## src/rtl/load_store_unit.sv

```systemverilog
// ---------------------------------------------------------------------------
// load_store_unit
//
// Memory-access stage that sits directly after the execute ALU. It takes one
// load or store request, runs a single transaction on a req/ack data bus, and
// returns sign/zero-extended load data or a store completion to writeback.
// The pipeline stalls while busy is high.
//
// Optional feature macro: LSU_MISALIGN_TRAP_EN
//   defined   : a misaligned halfword/word is faulted without touching the bus
//   undefined : misaligned low address bits are ignored (H uses addr[1],
//               W uses lane 0) and the access proceeds normally
//
// Parameters
//   TIMEOUT    cycles spent in REQ without mem_ack before aborting (1..65535)
//
// Ports
//   clk, rst          rising-edge clock, synchronous active-high reset
//   start             request strobe, only looked at while idle
//   is_load/is_store  request direction (exactly one must be set)
//   funct3            RV32I width/sign encoding (B, H, W, BU, HU)
//   addr, wdata       effective address and store data
//   busy              high whenever a request is being worked on
//   done              one-cycle completion pulse
//   rdata             extended load data while done is high, otherwise 0
//   fault             qualifies done: illegal, misaligned (trap build) or timeout
//   mem_req..mem_wdata bus request side, held stable until mem_ack
//   mem_rdata,mem_ack bus response side
// ---------------------------------------------------------------------------
module load_store_unit #(
   parameter int TIMEOUT = 255
) (
   input  logic        clk,
   input  logic        rst,
   input  logic        start,
   input  logic        is_load,
   input  logic        is_store,
   input  logic [2:0]  funct3,
   input  logic [31:0] addr,
   input  logic [31:0] wdata,
   output logic        busy,
   output logic        done,
   output logic [31:0] rdata,
   output logic        fault,
   output logic        mem_req,
   output logic        mem_we,
   output logic [31:0] mem_addr,
   output logic [3:0]  mem_be,
   output logic [31:0] mem_wdata,
   input  logic [31:0] mem_rdata,
   input  logic        mem_ack
);

   typedef enum logic [1:0] {
      S_IDLE = 2'd0,
      S_REQ  = 2'd1,
      S_RESP = 2'd2
   } state_t;

   state_t      state;
   state_t      state_next;

   logic [15:0] timer;
   logic [1:0]  addr_lo_q;
   logic [2:0]  funct3_q;
   logic        is_load_q;
   logic        fault_q;
   logic [31:0] rdata_q;

   logic        req_illegal;
   logic        req_misalign;
   logic        req_fault;
   logic [3:0]  be_calc;
   logic [31:0] wdata_calc;
   logic [7:0]  lane_byte;
   logic [15:0] lane_half;
   logic [31:0] load_fmt;
   logic        timeout_hit;

   // Decode whether the incoming request can ever reach the bus. Both or
   // neither direction bits, the unused funct3 codes, and unsigned stores
   // (SBU/SHU do not exist) are all rejected.
   always_comb begin
      req_illegal = (is_load == is_store);
      case (funct3)
         3'b000, 3'b001, 3'b010: ;
         3'b100, 3'b101: if (is_store) req_illegal = 1'b1;
         default:        req_illegal = 1'b1;
      endcase
   end

`ifdef LSU_MISALIGN_TRAP_EN
   assign req_misalign = ((funct3[1:0] == 2'b01) && addr[0]) ||
                         ((funct3[1:0] == 2'b10) && (addr[1:0] != 2'b00));
`else
   assign req_misalign = 1'b0;
`endif

   assign req_fault = req_illegal | req_misalign;

   // Byte-lane enables and replicated store data for the incoming request.
   // Replicating the data means the memory never has to shift anything;
   // it just writes whichever lanes are enabled.
   always_comb begin
      be_calc    = 4'b0000;
      wdata_calc = 32'h0;
      case (funct3[1:0])
         2'b00: begin
            be_calc    = 4'b0001 << addr[1:0];
            wdata_calc = {4{wdata[7:0]}};
         end
         2'b01: begin
            be_calc    = addr[1] ? 4'b1100 : 4'b0011;
            wdata_calc = {2{wdata[15:0]}};
         end
         2'b10: begin
            be_calc    = 4'b1111;
            wdata_calc = wdata;
         end
         default: ;
      endcase
   end

   // Pull the addressed byte/halfword out of the returned word and extend
   // it according to the latched funct3 (bit 2 set means unsigned).
   always_comb begin
      lane_byte = mem_rdata[{addr_lo_q, 3'b000} +: 8];
      lane_half = mem_rdata[{addr_lo_q[1], 4'b0000} +: 16];
      case (funct3_q)
         3'b000:  load_fmt = {{24{lane_byte[7]}}, lane_byte};
         3'b001:  load_fmt = {{16{lane_half[15]}}, lane_half};
         3'b100:  load_fmt = {24'h0, lane_byte};
         3'b101:  load_fmt = {16'h0, lane_half};
         default: load_fmt = mem_rdata;
      endcase
   end

   // The timer counts completed REQ cycles without an ack, so comparing with
   // TIMEOUT-1 keeps mem_req up for exactly TIMEOUT cycles.
   assign timeout_hit = (timer == 16'(TIMEOUT - 1));

   // Next-state logic. An ack in the same cycle as the timeout wins.
   always_comb begin
      state_next = state;
      case (state)
         S_IDLE: if (start) state_next = req_fault ? S_RESP : S_REQ;
         S_REQ:  if (mem_ack || timeout_hit) state_next = S_RESP;
         S_RESP: state_next = S_IDLE;
         default: state_next = S_IDLE;
      endcase
   end

   // State register plus the request/response datapath. Bus fields are
   // captured once at acceptance so they stay stable for the whole REQ
   // phase even if the requester changes its inputs.
   always_ff @(posedge clk) begin
      if (rst) begin
         state     <= S_IDLE;
         timer     <= 16'h0;
         addr_lo_q <= 2'b00;
         funct3_q  <= 3'b000;
         is_load_q <= 1'b0;
         fault_q   <= 1'b0;
         rdata_q   <= 32'h0;
         mem_we    <= 1'b0;
         mem_addr  <= 32'h0;
         mem_be    <= 4'b0000;
         mem_wdata <= 32'h0;
      end else begin
         state <= state_next;
         case (state)
            S_IDLE: begin
               if (start) begin
                  timer     <= 16'h0;
                  addr_lo_q <= addr[1:0];
                  funct3_q  <= funct3;
                  is_load_q <= is_load;
                  fault_q   <= req_fault;
                  rdata_q   <= 32'h0;
                  mem_we    <= is_store & ~req_fault;
                  mem_addr  <= {addr[31:2], 2'b00};
                  mem_be    <= req_fault ? 4'b0000 : be_calc;
                  mem_wdata <= req_fault ? 32'h0 : wdata_calc;
               end
            end
            S_REQ: begin
               if (mem_ack) begin
                  rdata_q <= is_load_q ? load_fmt : 32'h0;
               end else begin
                  timer <= timer + 16'd1;
                  if (timeout_hit) fault_q <= 1'b1;
               end
            end
            default: ;
         endcase
      end
   end

   assign busy    = (state != S_IDLE);
   assign done    = (state == S_RESP);
   assign mem_req = (state == S_REQ);
   assign fault   = done & fault_q;
   assign rdata   = done ? rdata_q : 32'h0;

endmodule

```

## config.mk

```make
export PLATFORM = ihp-sg13g2
export DESIGN_NAME = load_store_unit
export DESIGN_NICKNAME = d
export VERILOG_FILES = /design/src/rtl/load_store_unit.sv
export SDC_FILE = /design/constraint.sdc
export NUM_CORES = 1
export LEC_CHECK = 0
export ABC_AREA = 1
export BUFFER_PORTS_ARGS = -buffer_cell sg13g2_buf_1
export CORE_MARGIN = 24
export CORE_UTILIZATION = 53
export CTS_BUF_LIST = sg13g2_buf_8 sg13g2_buf_16
export CTS_CLUSTER_SIZE = 8
export DETAILED_ROUTE_END_ITERATION = 10
export PLACE_DENSITY = 0.87
export SLEW_MARGIN = 20
export SYNTH_ARGS = -nofsm -noshare
export SYNTH_HDL_FRONTEND = slang
export SYNTH_SLANG_ARGS = --single-unit
```

## constraint.sdc

```tcl
create_clock -name clk -period 1.3 [get_ports clk]
set_input_delay 0.065 -clock clk [delete_from_list [all_inputs] [get_ports clk]]
set_output_delay 0.065 -clock clk [all_outputs]
set_load 0.02 [all_outputs]
```

==> flow_metrics.py, run 1 <==
metrics = {
    "finish": {
        "drive_gt1_share_pct": 8.75,
        "finalNetCount": 1417,
        "layout_common_cells": "buf_1, nand2_1, tiehi, dfrbpq_1, a21oi_1",
        "area_delta_synth_final_pct": 45.9,
        "diodes": 0,
        "mostFrequentLayoutCell": "buf_1",
    },
    "timing": {
        "timing.hold.ws_ps": 26.9,
        "finalHoldViolCount": 0,
        "slew-limit-headroom_pct": 87.4,
        "fin_ws_ps": 82.1,
        "min_period_ps": 1220,
        "fanout_violations": 1,
        "fin_skew_ps": 5.68,
        "fmax_ghz": 0.821,
        "setup_viol_count_final": 0,
        "post-route-period-util_pct": 93.7,
        "worst_pin_slew_ps": 316,
        "maxSlewViolCount": 0,
    },
    "run": {
        "maxCapViolCount": 0,
    },
    "min_path": {
        "hold_path.class": "primary input to register",
    },
    "global_routing": {
        "antenna_found_initial": 0,
        "track_usage_pct": 11.9,
        "grt_first_pass_wirelength_mm": 52.9,
        "grt_pass1_vias": 7360,
        "gr-total-overflow": 0,
        "grt_max_degree": 17,
    },
    "clock_network": {
        "cts_root_buf": "buf_8",
        "clock_sinks": 124,
        "clk_latency_ps": 370,
        "clock_path_buffers": 3,
        "clk_pin_slew_ps": 30,
        "tritoncts": "done",
        "cts_max_level": 5,
        "numCtsBuffers": 49,
    },
    "placed_design": {
        "numPortBuffers": 207,
        "globalplace.congestion": 0.590,
        "pre_cts_slack_ps": 26.5,
        "dp_hpwl_mm": 24.0,
    },
    "synth": {
        "synth_seq_cells": 124,
        "synth_cell_type_count": 28,
        "ys_seq_area_share_pct": 51.2,
        "ys_warn_count": 1,
        "syn-instance-count": 828,
        "muxShareOfSynthArea_pct": 0,
        "synth_top_area_share_pct": 51.2,
        "synth_xor_area_share_pct": 0,
        "syn_area_per_cell_um2": 14.3,
        "synth_comb_area_leader": "simple AND/OR/NAND/NOR gates",
        "yosys.area_share.simple_pct": 25.7,
        "yosysTopAreaCell": "dfrbpq_1",
        "synth_compound_area_share_pct": 15.3,
        "yosys-top-cells-area": "dfrbpq_1, nand2_1, a21oi_1, o21ai_1, nor2b_1",
        "synth_area_mm2": 0.0119,
    },
    "drt": {
        "ant_nets": 0,
        "routed_wl_mm": 34.8,
        "wl_per_cell_um": 26.5,
        "vias": 7403,
        "wl_metal2_mm": 17.4,
        "highest_layer": "Metal5",
        "drt_iter0_drc": 632,
        "drc": 0,
        "wl_metal4_mm": 2.56,
        "wl_metal3_mm": 14.9,
        "via_per_inst": 5.63,
        "dr.pass1.iters": 5,
    },
    "floorplanning": {
        "fp.coreArea_mm2": 0.0214,
        "start_util_pct": 55.4,
        "fp.dieArea_mm2": 0.0391,
        "rows": 38,
        "die_w_um": 198,
        "die_h_um": 198,
        "tap_cells": 0,
        "boundaryPins": 210,
    },
    "power_and_ir_drop": {
        "combPwrFrac_pct": 9.9,
        "peakVddDrop_mv": 26.8,
        "p_leak_uw": 0.397,
        "netSwitchingFraction_pct": 19.4,
        "seqPwrFrac_pct": 46.3,
        "p_sw_uw": 2280,
        "power_density_mw_per_mm2": 678,
        "internal_power_uw": 9470,
        "clkPwrFrac_pct": 43.8,
    },
    "run_status": {
        "status": "finished with violations",
        "violations": "fanout limit",
    },
    "worst_setup_path": {
        "cp_slowest_cell": "dfrbpq_1",
        "max_stage_delay_ps": 230,
        "cp-end-kind": "register",
        "cp.required_ps": 1540,
        "start_kind": "register",
        "path_cells": "nor2_2, inv_1, nor2_2, inv_2, buf_1, nor2_2, a22oi_1, nor2_1",
        "critical-path-top-delay-family": "simple AND/OR/NAND/NOR gates",
        "cp_num_buf_inv": 3,
        "crit_top_cell": "nor2_2",
        "critPathKind": "register to register",
        "crit_fanout": 8,
        "crit_arrival_ps": 1450,
    },
}
-- cells by family after synthesis --
family                 after synthesis
buffers and inverters              133
AO/OA/AOI/OAI                      195
other                                2
flip-flops                         124
AND/OR/NAND/NOR                    374
-- cells in the mapped netlist --
master	n
a21oi_1	95
a22oi_1	24
and2_1	2
and3_1	1
buf_1	36
buf_2	12
buf_4	2
buf_8	3
dfrbpq_1	124
inv_1	75
inv_2	3
inv_4	2
nand2_1	194
nand2_2	1
nand2b_1	14
nand3_1	34
nand3b_1	1
nand4_1	2
nor2_1	35
nor2_2	11
nor2b_1	58
nor3_1	13
nor3_2	5
nor4_1	2
o21ai_1	76
or2_1	1
tiehi	1
tielo	1
-- metal layers --
layer | global-route usage, % | vias to the layer above
Metal1 | - | 3631
Metal2 | 30.5 | 3357
Metal3 | 17.7 | 407
Metal4 | 0.940 | 8
Metal5 | 0 | -
-- power groups by stage --
stage	sequential (uW)	clock, uW	combinational, uW
finish	5440	5150	1170
global route	5450	5370	1280
global placement	5460	0	940
detailed placement	5470	0	957
floorplan	5530	0	527
CTS	5430	5160	1100
-- path summary, 6_finish.rpt --
path	start	end	slack [ps]	cells after the start
max	state[0]$_SDFFE_PP0P_	mem_be[1]$_SDFFE_PP0P_	80	8
min	rst	timer[13]$_SDFFE_PP0P_	30	3
max reg2reg	state[0]$_SDFFE_PP0P_	mem_be[1]$_SDFFE_PP0P_	80	8
min reg2reg	mem_addr[17]$_SDFFE_PP0P_	mem_addr[17]$_SDFFE_PP0P_	290	2
-- registers in the layout (all words and copies together), names as in the netlist --
name and cells:
mem_wdata 32, rdata_q 32, mem_addr 30, timer 16
mem_be 4, funct3_q 3, addr_lo_q 2, state 2
fault_q 1, is_load_q 1, mem_we 1
-- through the flow --
stage / std cells / power, uW / setup TNS (ps) / util, % / area, um^2
detailed placement: 1186 / 6420 / 0 / 67.8 / 14500
global placement: 1186 / 6400 / 0 / 67.8 / 14500
global route: 1314 / 12100 / -222 / 80.8 / 17300
finish: 1314 / 11800 / 0 / 80.8 / 17300
CTS: 1310 / 11700 / -33.4 / 80.4 / 17200
floorplan: 952 / 6050 / 0 / - / 12800
-- cell type report --
cell class,instances,area (um^2)
sequential,124,6080
multi-input combinational,569,4880
fill,854,4120
inverter,80,464
clock inverter,4,21.8
tie,126,914
timing repair buffer,362,3460
clock buffer,49,1500
-- worst register-to-register path, delay by kind of cell, from the launching register on --
kind | cells | stage delay [ps]
buf+inv | 3 | 260
simple gates | 4 | 460
flops | 1 | 230
compound gates | 1 | 120
-- what timing repair did --
action / CTS / global route
setup buffers: 1 / 4
hold buffers: 70 / 0
resized for setup: 15 / 19
pin swaps: 0 / 2
endpoints found under the hold margin: 70 / 0
endpoints found under the setup margin: 31 / 85
No activity file was read; power rests on OpenSTA's default activity.
==> run 2: changes to the inputs <==
--- a/config.mk
+++ b/config.mk
@@ -8,11 +8,11 @@
 export ABC_AREA = 1
 export BUFFER_PORTS_ARGS = -buffer_cell sg13g2_buf_1
 export CORE_MARGIN = 24
-export CORE_UTILIZATION = 53
+export CORE_UTILIZATION = 45
 export CTS_BUF_LIST = sg13g2_buf_8 sg13g2_buf_16
 export CTS_CLUSTER_SIZE = 8
 export DETAILED_ROUTE_END_ITERATION = 10
-export PLACE_DENSITY = 0.87
+export PLACE_DENSITY = 0.76
 export SLEW_MARGIN = 20
 export SYNTH_ARGS = -nofsm -noshare
 export SYNTH_HDL_FRONTEND = slang
==> run 2 against run 1 <==
The run still ends with fanout limit unresolved. Clock-buffer cell count unchanged. Critical path depth decreased by 1. Cell area increased by 0.79%. Core utilization decreased by 13 points. Largest power group unchanged. Largest cell class unchanged. Die area increased by 13%. Combinational power about the same. Global-route usage decreased by 2.3 points. Via count decreased by 6.5%. Routed wire length decreased by 7.2%.
==> flow_metrics.py, run 2 (same netlist as run 1, synthesis figures left out) <==
metrics = {
    "finish": {
        "design_area_mm2": 0.0175,
        "n_fill_cell": 1298,
        "mostFrequentLayoutCell": "buf_1",
        "reg.largest.list": "mem_wdata x32, rdata_q x32, mem_addr x30",
        "diodes": 0,
        "layout_common_cells": "buf_1, nand2_1, tiehi, dfrbpq_1, a21oi_1",
        "drive_gt1_share_pct": 10.1,
        "area_delta_synth_final_pct": 47.1,
        "finalNetCount": 1424,
    },
    "worst_setup_path": {
        "reg2reg_to": "rdata_q[26]$_SDFFE_PP0P_",
        "start_kind": "register",
        "cp.required_ps": 1240,
        "crit_end": "rdata[3]",
        "crit_arrival_ps": 1140,
        "critPathKind": "register to output pin",
        "cp-end-kind": "output pin",
        "crit_start": "state[0]$_SDFFE_PP0P_",
        "r2r_start": "addr_lo_q[1]$_SDFFE_PP0P_",
        "r2r_setup_slack_ps": 110,
        "r2r.worst_path.cells": 10,
        "crit_fanout": 8,
    },
    "timing": {
        "finalHoldViolCount": 0,
        "post-route-period-util_pct": 93.0,
        "slew-limit-headroom_pct": 88.7,
        "fin_skew_ps": 7.69,
        "maxSlewViolCount": 0,
        "worst_pin_slew_ps": 284,
        "fmax_ghz": 0.827,
        "fanout_violations": 1,
        "setup_viol_count_final": 0,
        "tns_ps": 0,
        "fin_ws_ps": 91.2,
        "min_period_ps": 1210,
    },
    "clock_network": {
        "clk_latency_ps": 370,
        "clock_sinks": 124,
        "cts_max_level": 5,
        "cts_root_buf": "buf_8",
        "numCtsBuffers": 49,
        "clk_pin_slew_ps": 20,
        "clock_path_buffers": 3,
        "tritoncts": "done",
    },
    "floorplanning": {
        "die_h_um": 210,
        "fp.dieArea_mm2": 0.0443,
        "fp.coreArea_mm2": 0.0258,
        "boundaryPins": 210,
        "start_util_pct": 46.1,
        "die_w_um": 210,
        "tap_cells": 0,
        "rows": 42,
    },
    "drt": {
        "ant_nets": 0,
        "routed_wl_mm": 32.3,
        "vias": 6922,
        "wl_per_cell_um": 24.5,
        "dr.pass1.iters": 5,
        "via_per_inst": 5.24,
        "drc": 0,
        "drt_iter0_drc": 390,
    },
    "run_status": {
        "status": "finished with violations",
        "violations": "fanout limit",
    },
    "power_and_ir_drop": {
        "combPwrFrac_pct": 9.9,
        "seqPwrFrac_pct": 46.5,
        "p_leak_uw": 0.633,
        "peakVddDrop_mv": 18.2,
        "clkPwrFrac_pct": 43.6,
        "netSwitchingFraction_pct": 18.8,
        "internal_power_uw": 9490,
        "power_density_mw_per_mm2": 669,
        "p_sw_uw": 2190,
    },
    "placed_design": {
        "pre_cts_slack_ps": 26.5,
        "dp_hpwl_mm": 24.2,
        "place_area_mm2": 0.0145,
        "globalplace.congestion": 0.581,
        "numPortBuffers": 207,
    },
    "min_path": {
        "hold_path.class": "primary input to register",
    },
    "global_routing": {
        "antenna_found_initial": 0,
        "grt_max_degree": 17,
        "grt_pass1_vias": 7118,
        "grt_first_pass_wirelength_mm": 48.7,
        "gr-total-overflow": 0,
        "track_usage_pct": 9.58,
    },
    "run": {
        "maxCapViolCount": 0,
    },
}
-- run 2: cell count changes in the layout (fill, tap and decap cells not counted), moves of 3 or more --
cell | previous run | this run
dlygate4sd3_1 | 70 | 74
buf_1 | 257 | 241
nor2b_2 | 0 | 3
buf_2 | 23 | 40
nor2b_1 | 58 | 55
-- run 2: layout make-up --
| class | count | area, um^2 | area share [%] |
|---|---|---|---|
| multi-input cells | 569 | 4880 | 27.9 |
| clock buffers | 49 | 1500 | 8.61 |
| clock inverters | 4 | 21.8 | 0.125 |
| tie cells | 126 | 914 | 5.24 |
| repair buffers | 369 | 3610 | 20.6 |
| flip-flops and latches | 124 | 6080 | 34.8 |
| inverters | 80 | 461 | 2.64 |
-- run 2: worst min path at each step --
stage	from	endpoint	cells after the start
floorplan	addr[0]	addr_lo_q[0]$_SDFFE_PP0P_	2
global placement	addr[19]	mem_addr[19]$_SDFFE_PP0P_	3
detailed placement	addr[29]	mem_addr[29]$_SDFFE_PP0P_	3
CTS	mem_rdata[28]	rdata_q[28]$_SDFFE_PP0P_	5
global route	mem_rdata[28]	rdata_q[28]$_SDFFE_PP0P_	5
finish	mem_rdata[28]	rdata_q[28]$_SDFFE_PP0P_	5
-- run 2: power by group through the flow --
stage               registers [uW]  clock network, uW  logic (uW)
floorplan                     5530                  0         527
global placement              5460                  0         937
detailed placement            5470                  0         953
CTS                           5430               5160        1100
global route                  5440               5350        1270
finish                        5430               5090        1160
-- run 2: timing repair --
action                                 in CTS  in global routing
endpoints found under the hold margin      74                  0
cloned                                      0                  0
resized for setup                          23                 29
pin swaps                                   0                  3
setup buffers                               0                  6
hold buffers                               74                  0
setup endpoints to repair                  32                101
-- run 2: worst max-delay path: stages, from the launching register on --
cell	delay [ps]
dfrbpq_1	180
buf_2	100
nor2_2	70
inv_2	60
buf_8	100
buf_8	90
nor2b_1	70
buf_2	110
-- run 2: metrics by stage --
stage               hold slack [ps]  util [%]  std cells  total power, uW
detailed placement              229      56.4       1188             6420
floorplan                       164         -        952             6050
global placement                224      56.4       1188             6400
finish                         12.0      67.8       1321            11700
CTS                            4.62      67.2       1315            11700
global route                   10.6      67.8       1321            12100
-- run 2: routing by layer --
metal	up-vias	GRT usage, %	routed length [um]
Metal3	184	15.3	14300
Metal2	3092	23.5	16600
Metal5	-	0	25
Metal1	3644	-	-
Metal4	2	0.422	1380
==> run 3: changes to the inputs <==
==> constraint.sdc (replaced) <==
create_clock -name clk -period 1.3 [get_ports clk]
set_input_delay 0.065 -clock clk [delete_from_list [all_inputs] [get_ports clk]]
set_output_delay 0.065 -clock clk [all_outputs]
set_load 0.1 [all_outputs]
==> run 3 against run 2 <==
Final cell count about the same. Total power up 3.5%. Sequential share of layout area shrank 1.0 points. First-iteration DRC count increased by 6.7%. Via count grew 1.5%. Global-route usage up 0.27 points. Flip-flop and latch count unchanged. Clock skew barely moved. Highest routed layer unchanged. Largest power group unchanged. The run still ends with fanout limit unresolved. Critical path depth up 3. Core utilization grew 2.1 points.
==> flow_metrics.py, run 3 (same netlist as run 1, synthesis figures left out) <==
metrics = {
    "floorplanning": {
        "fp.dieArea_mm2": 0.0443,
        "die_h_um": 210,
        "boundaryPins": 210,
        "rows": 42,
        "fp.coreArea_mm2": 0.0258,
        "die_w_um": 210,
        "tap_cells": 0,
        "start_util_pct": 46.1,
    },
    "placed_design": {
        "numPortBuffers": 207,
        "place_area_mm2": 0.0151,
        "globalplace.congestion": 0.603,
        "dp_hpwl_mm": 24.8,
    },
    "clock_network": {
        "clk_latency_ps": 370,
        "numCtsBuffers": 49,
        "clock_sinks": 124,
        "cts_max_level": 5,
        "tritoncts": "done",
        "clock_path_buffers": 3,
        "clk_pin_slew_ps": 20,
        "cts_root_buf": "buf_8",
    },
    "global_routing": {
        "use_metal2_pct": 24.3,
        "grt_pass1_vias": 7232,
        "gr-total-overflow": 0,
        "grt.busiest_layer": "Metal2",
        "grt_first_pass_wirelength_mm": 50.1,
        "grt_max_degree": 17,
        "grt_use_metal4_pct": 0.147,
        "antenna_found_initial": 0,
        "track_usage_pct": 9.85,
        "grtUsagemetal3_pct": 15.9,
    },
    "finish": {
        "n_fill_cell": 1204,
        "final_util_pct": 69.9,
        "drive_gt1_share_pct": 13.2,
        "design_area_mm2": 0.0180,
        "diodes": 0,
        "final-seq-area_mm2": 0.00608,
        "area_delta_synth_final_pct": 51.6,
        "layout_common_cells": "buf_1, nand2_1, tiehi, dfrbpq_1, a21oi_1",
        "reg.largest.list": "mem_wdata x32, rdata_q x32, mem_addr x30",
        "multi_input_area_mm2": 0.00501,
        "finalNetCount": 1423,
        "mostFrequentLayoutCell": "buf_1",
    },
    "power_and_ir_drop": {
        "internal_power_uw": 9480,
        "power_density_mw_per_mm2": 672,
        "p_sw_uw": 2610,
        "combPwrFrac_pct": 12.9,
        "seqPwrFrac_pct": 45.0,
        "clkPwrFrac_pct": 42.1,
        "netSwitchingFraction_pct": 21.6,
        "p_leak_uw": 0.636,
        "peakVddDrop_mv": 15.3,
    },
    "timing": {
        "fmax_ghz": 0.826,
        "grt_setup_unrepaired": "yes",
        "slew-limit-headroom_pct": 81.8,
        "tns_ps": 0,
        "finalHoldViolCount": 0,
        "worst_pin_slew_ps": 455,
        "post-route-period-util_pct": 93.1,
        "timing.hold.ws_ps": 9.10,
        "setup_viol_count_final": 0,
        "maxSlewViolCount": 0,
        "min_period_ps": 1210,
        "fanout_violations": 1,
        "fin_skew_ps": 7.28,
    },
    "drt": {
        "dr.pass1.iters": 5,
        "wl_per_cell_um": 25.0,
        "drt_iter0_drc": 416,
        "vias": 7028,
        "routed_wl_mm": 33.1,
        "wl_metal2_mm": 17.1,
        "wl_metal3_mm": 14.8,
        "drc": 0,
        "wl_metal4_mm": 1.23,
        "ant_nets": 0,
        "via_per_inst": 5.32,
    },
    "min_path": {
        "hold_path.class": "primary input to register",
    },
    "worst_setup_path": {
        "start_kind": "register",
        "crit_fanout": 6,
        "cp-end-kind": "register",
        "crit_arrival_ps": 1470,
        "cp.required_ps": 1550,
        "critPathKind": "register to register",
    },
    "run": {
        "maxCapViolCount": 0,
    },
    "run_status": {
        "status": "finished with violations",
        "violations": "fanout limit",
    },
}
run 3: cell count changes in the layout (fill, tap and decap cells not counted), sizes merged:
cell	change
dlygate4sd3	-2
buf	+1
run 3: critical path, stage by stage (launching register included):
cell      delay (ps)
dfrbpq_1         200
nor2_2            80
inv_2             40
nor2_2           160
inv_4             70
nor2_2            70
buf_8            100
buf_1             80
nand3_1          120
nand2b_1         110
nand2_1           40
run 3: metal layers:
layer | up-vias | part of all wire (%)
Metal5 | - | 0.0030
Metal1 | 3639 | -
Metal3 | 221 | 45
Metal4 | 2 | 3.7
Metal2 | 3166 | 52
run 3: final cells by class:
type,count,share of cell area [%]
clock buffers,49,8.36
flip-flops and latches,124,33.8
repair buffers,368,22.3
clock inverters,4,0.121
inverters,80,2.59
multi-input cells,569,27.8
tie cells,126,5.08
run 3: final timing paths:
path / start / end / slack (ps) / cells past startpoint
worst min register to register: mem_addr[19]$_SDFFE_PP0P_ / mem_addr[19]$_SDFFE_PP0P_ / 290 / 2
worst max-delay path: state[0]$_SDFFE_PP0P_ / mem_wdata[17]$_SDFFE_PP0P_ / 90 / 10
worst min-delay path: rst / state[0]$_SDFFE_PP0P_ / 9 / 2
worst max register to register: state[0]$_SDFFE_PP0P_ / mem_wdata[17]$_SDFFE_PP0P_ / 90 / 10
run 3: power groups by stage:
stage	clock, uW	sequential (uW)	combinational [uW]
floorplan	0	5900	588
global placement	0	5470	1340
detailed placement	0	5470	1360
CTS	5130	5430	1500
global route	5340	5440	1670
finish	5090	5440	1560
run 3: metrics by stage:
step,cells,total power [uW],setup WS (ps)
floorplan,952,6480,-40.4
finish,1320,12100,89.5
global route,1320,12500,-26.7
detailed placement,1190,6820,-34.8
CTS,1315,12100,1.01
global placement,1189,6800,67.0
run 3: what timing repair did:
| item | CTS | global route |
|---|---|---|
| endpoints found under the setup margin | 34 | 114 |
| gates resized for setup | 9 | 23 |
| setup buffers | 0 | 5 |
| hold buffers | 72 | 0 |
| pin swaps | 0 | 2 |
| endpoints found under the hold margin | 71 | 0 |
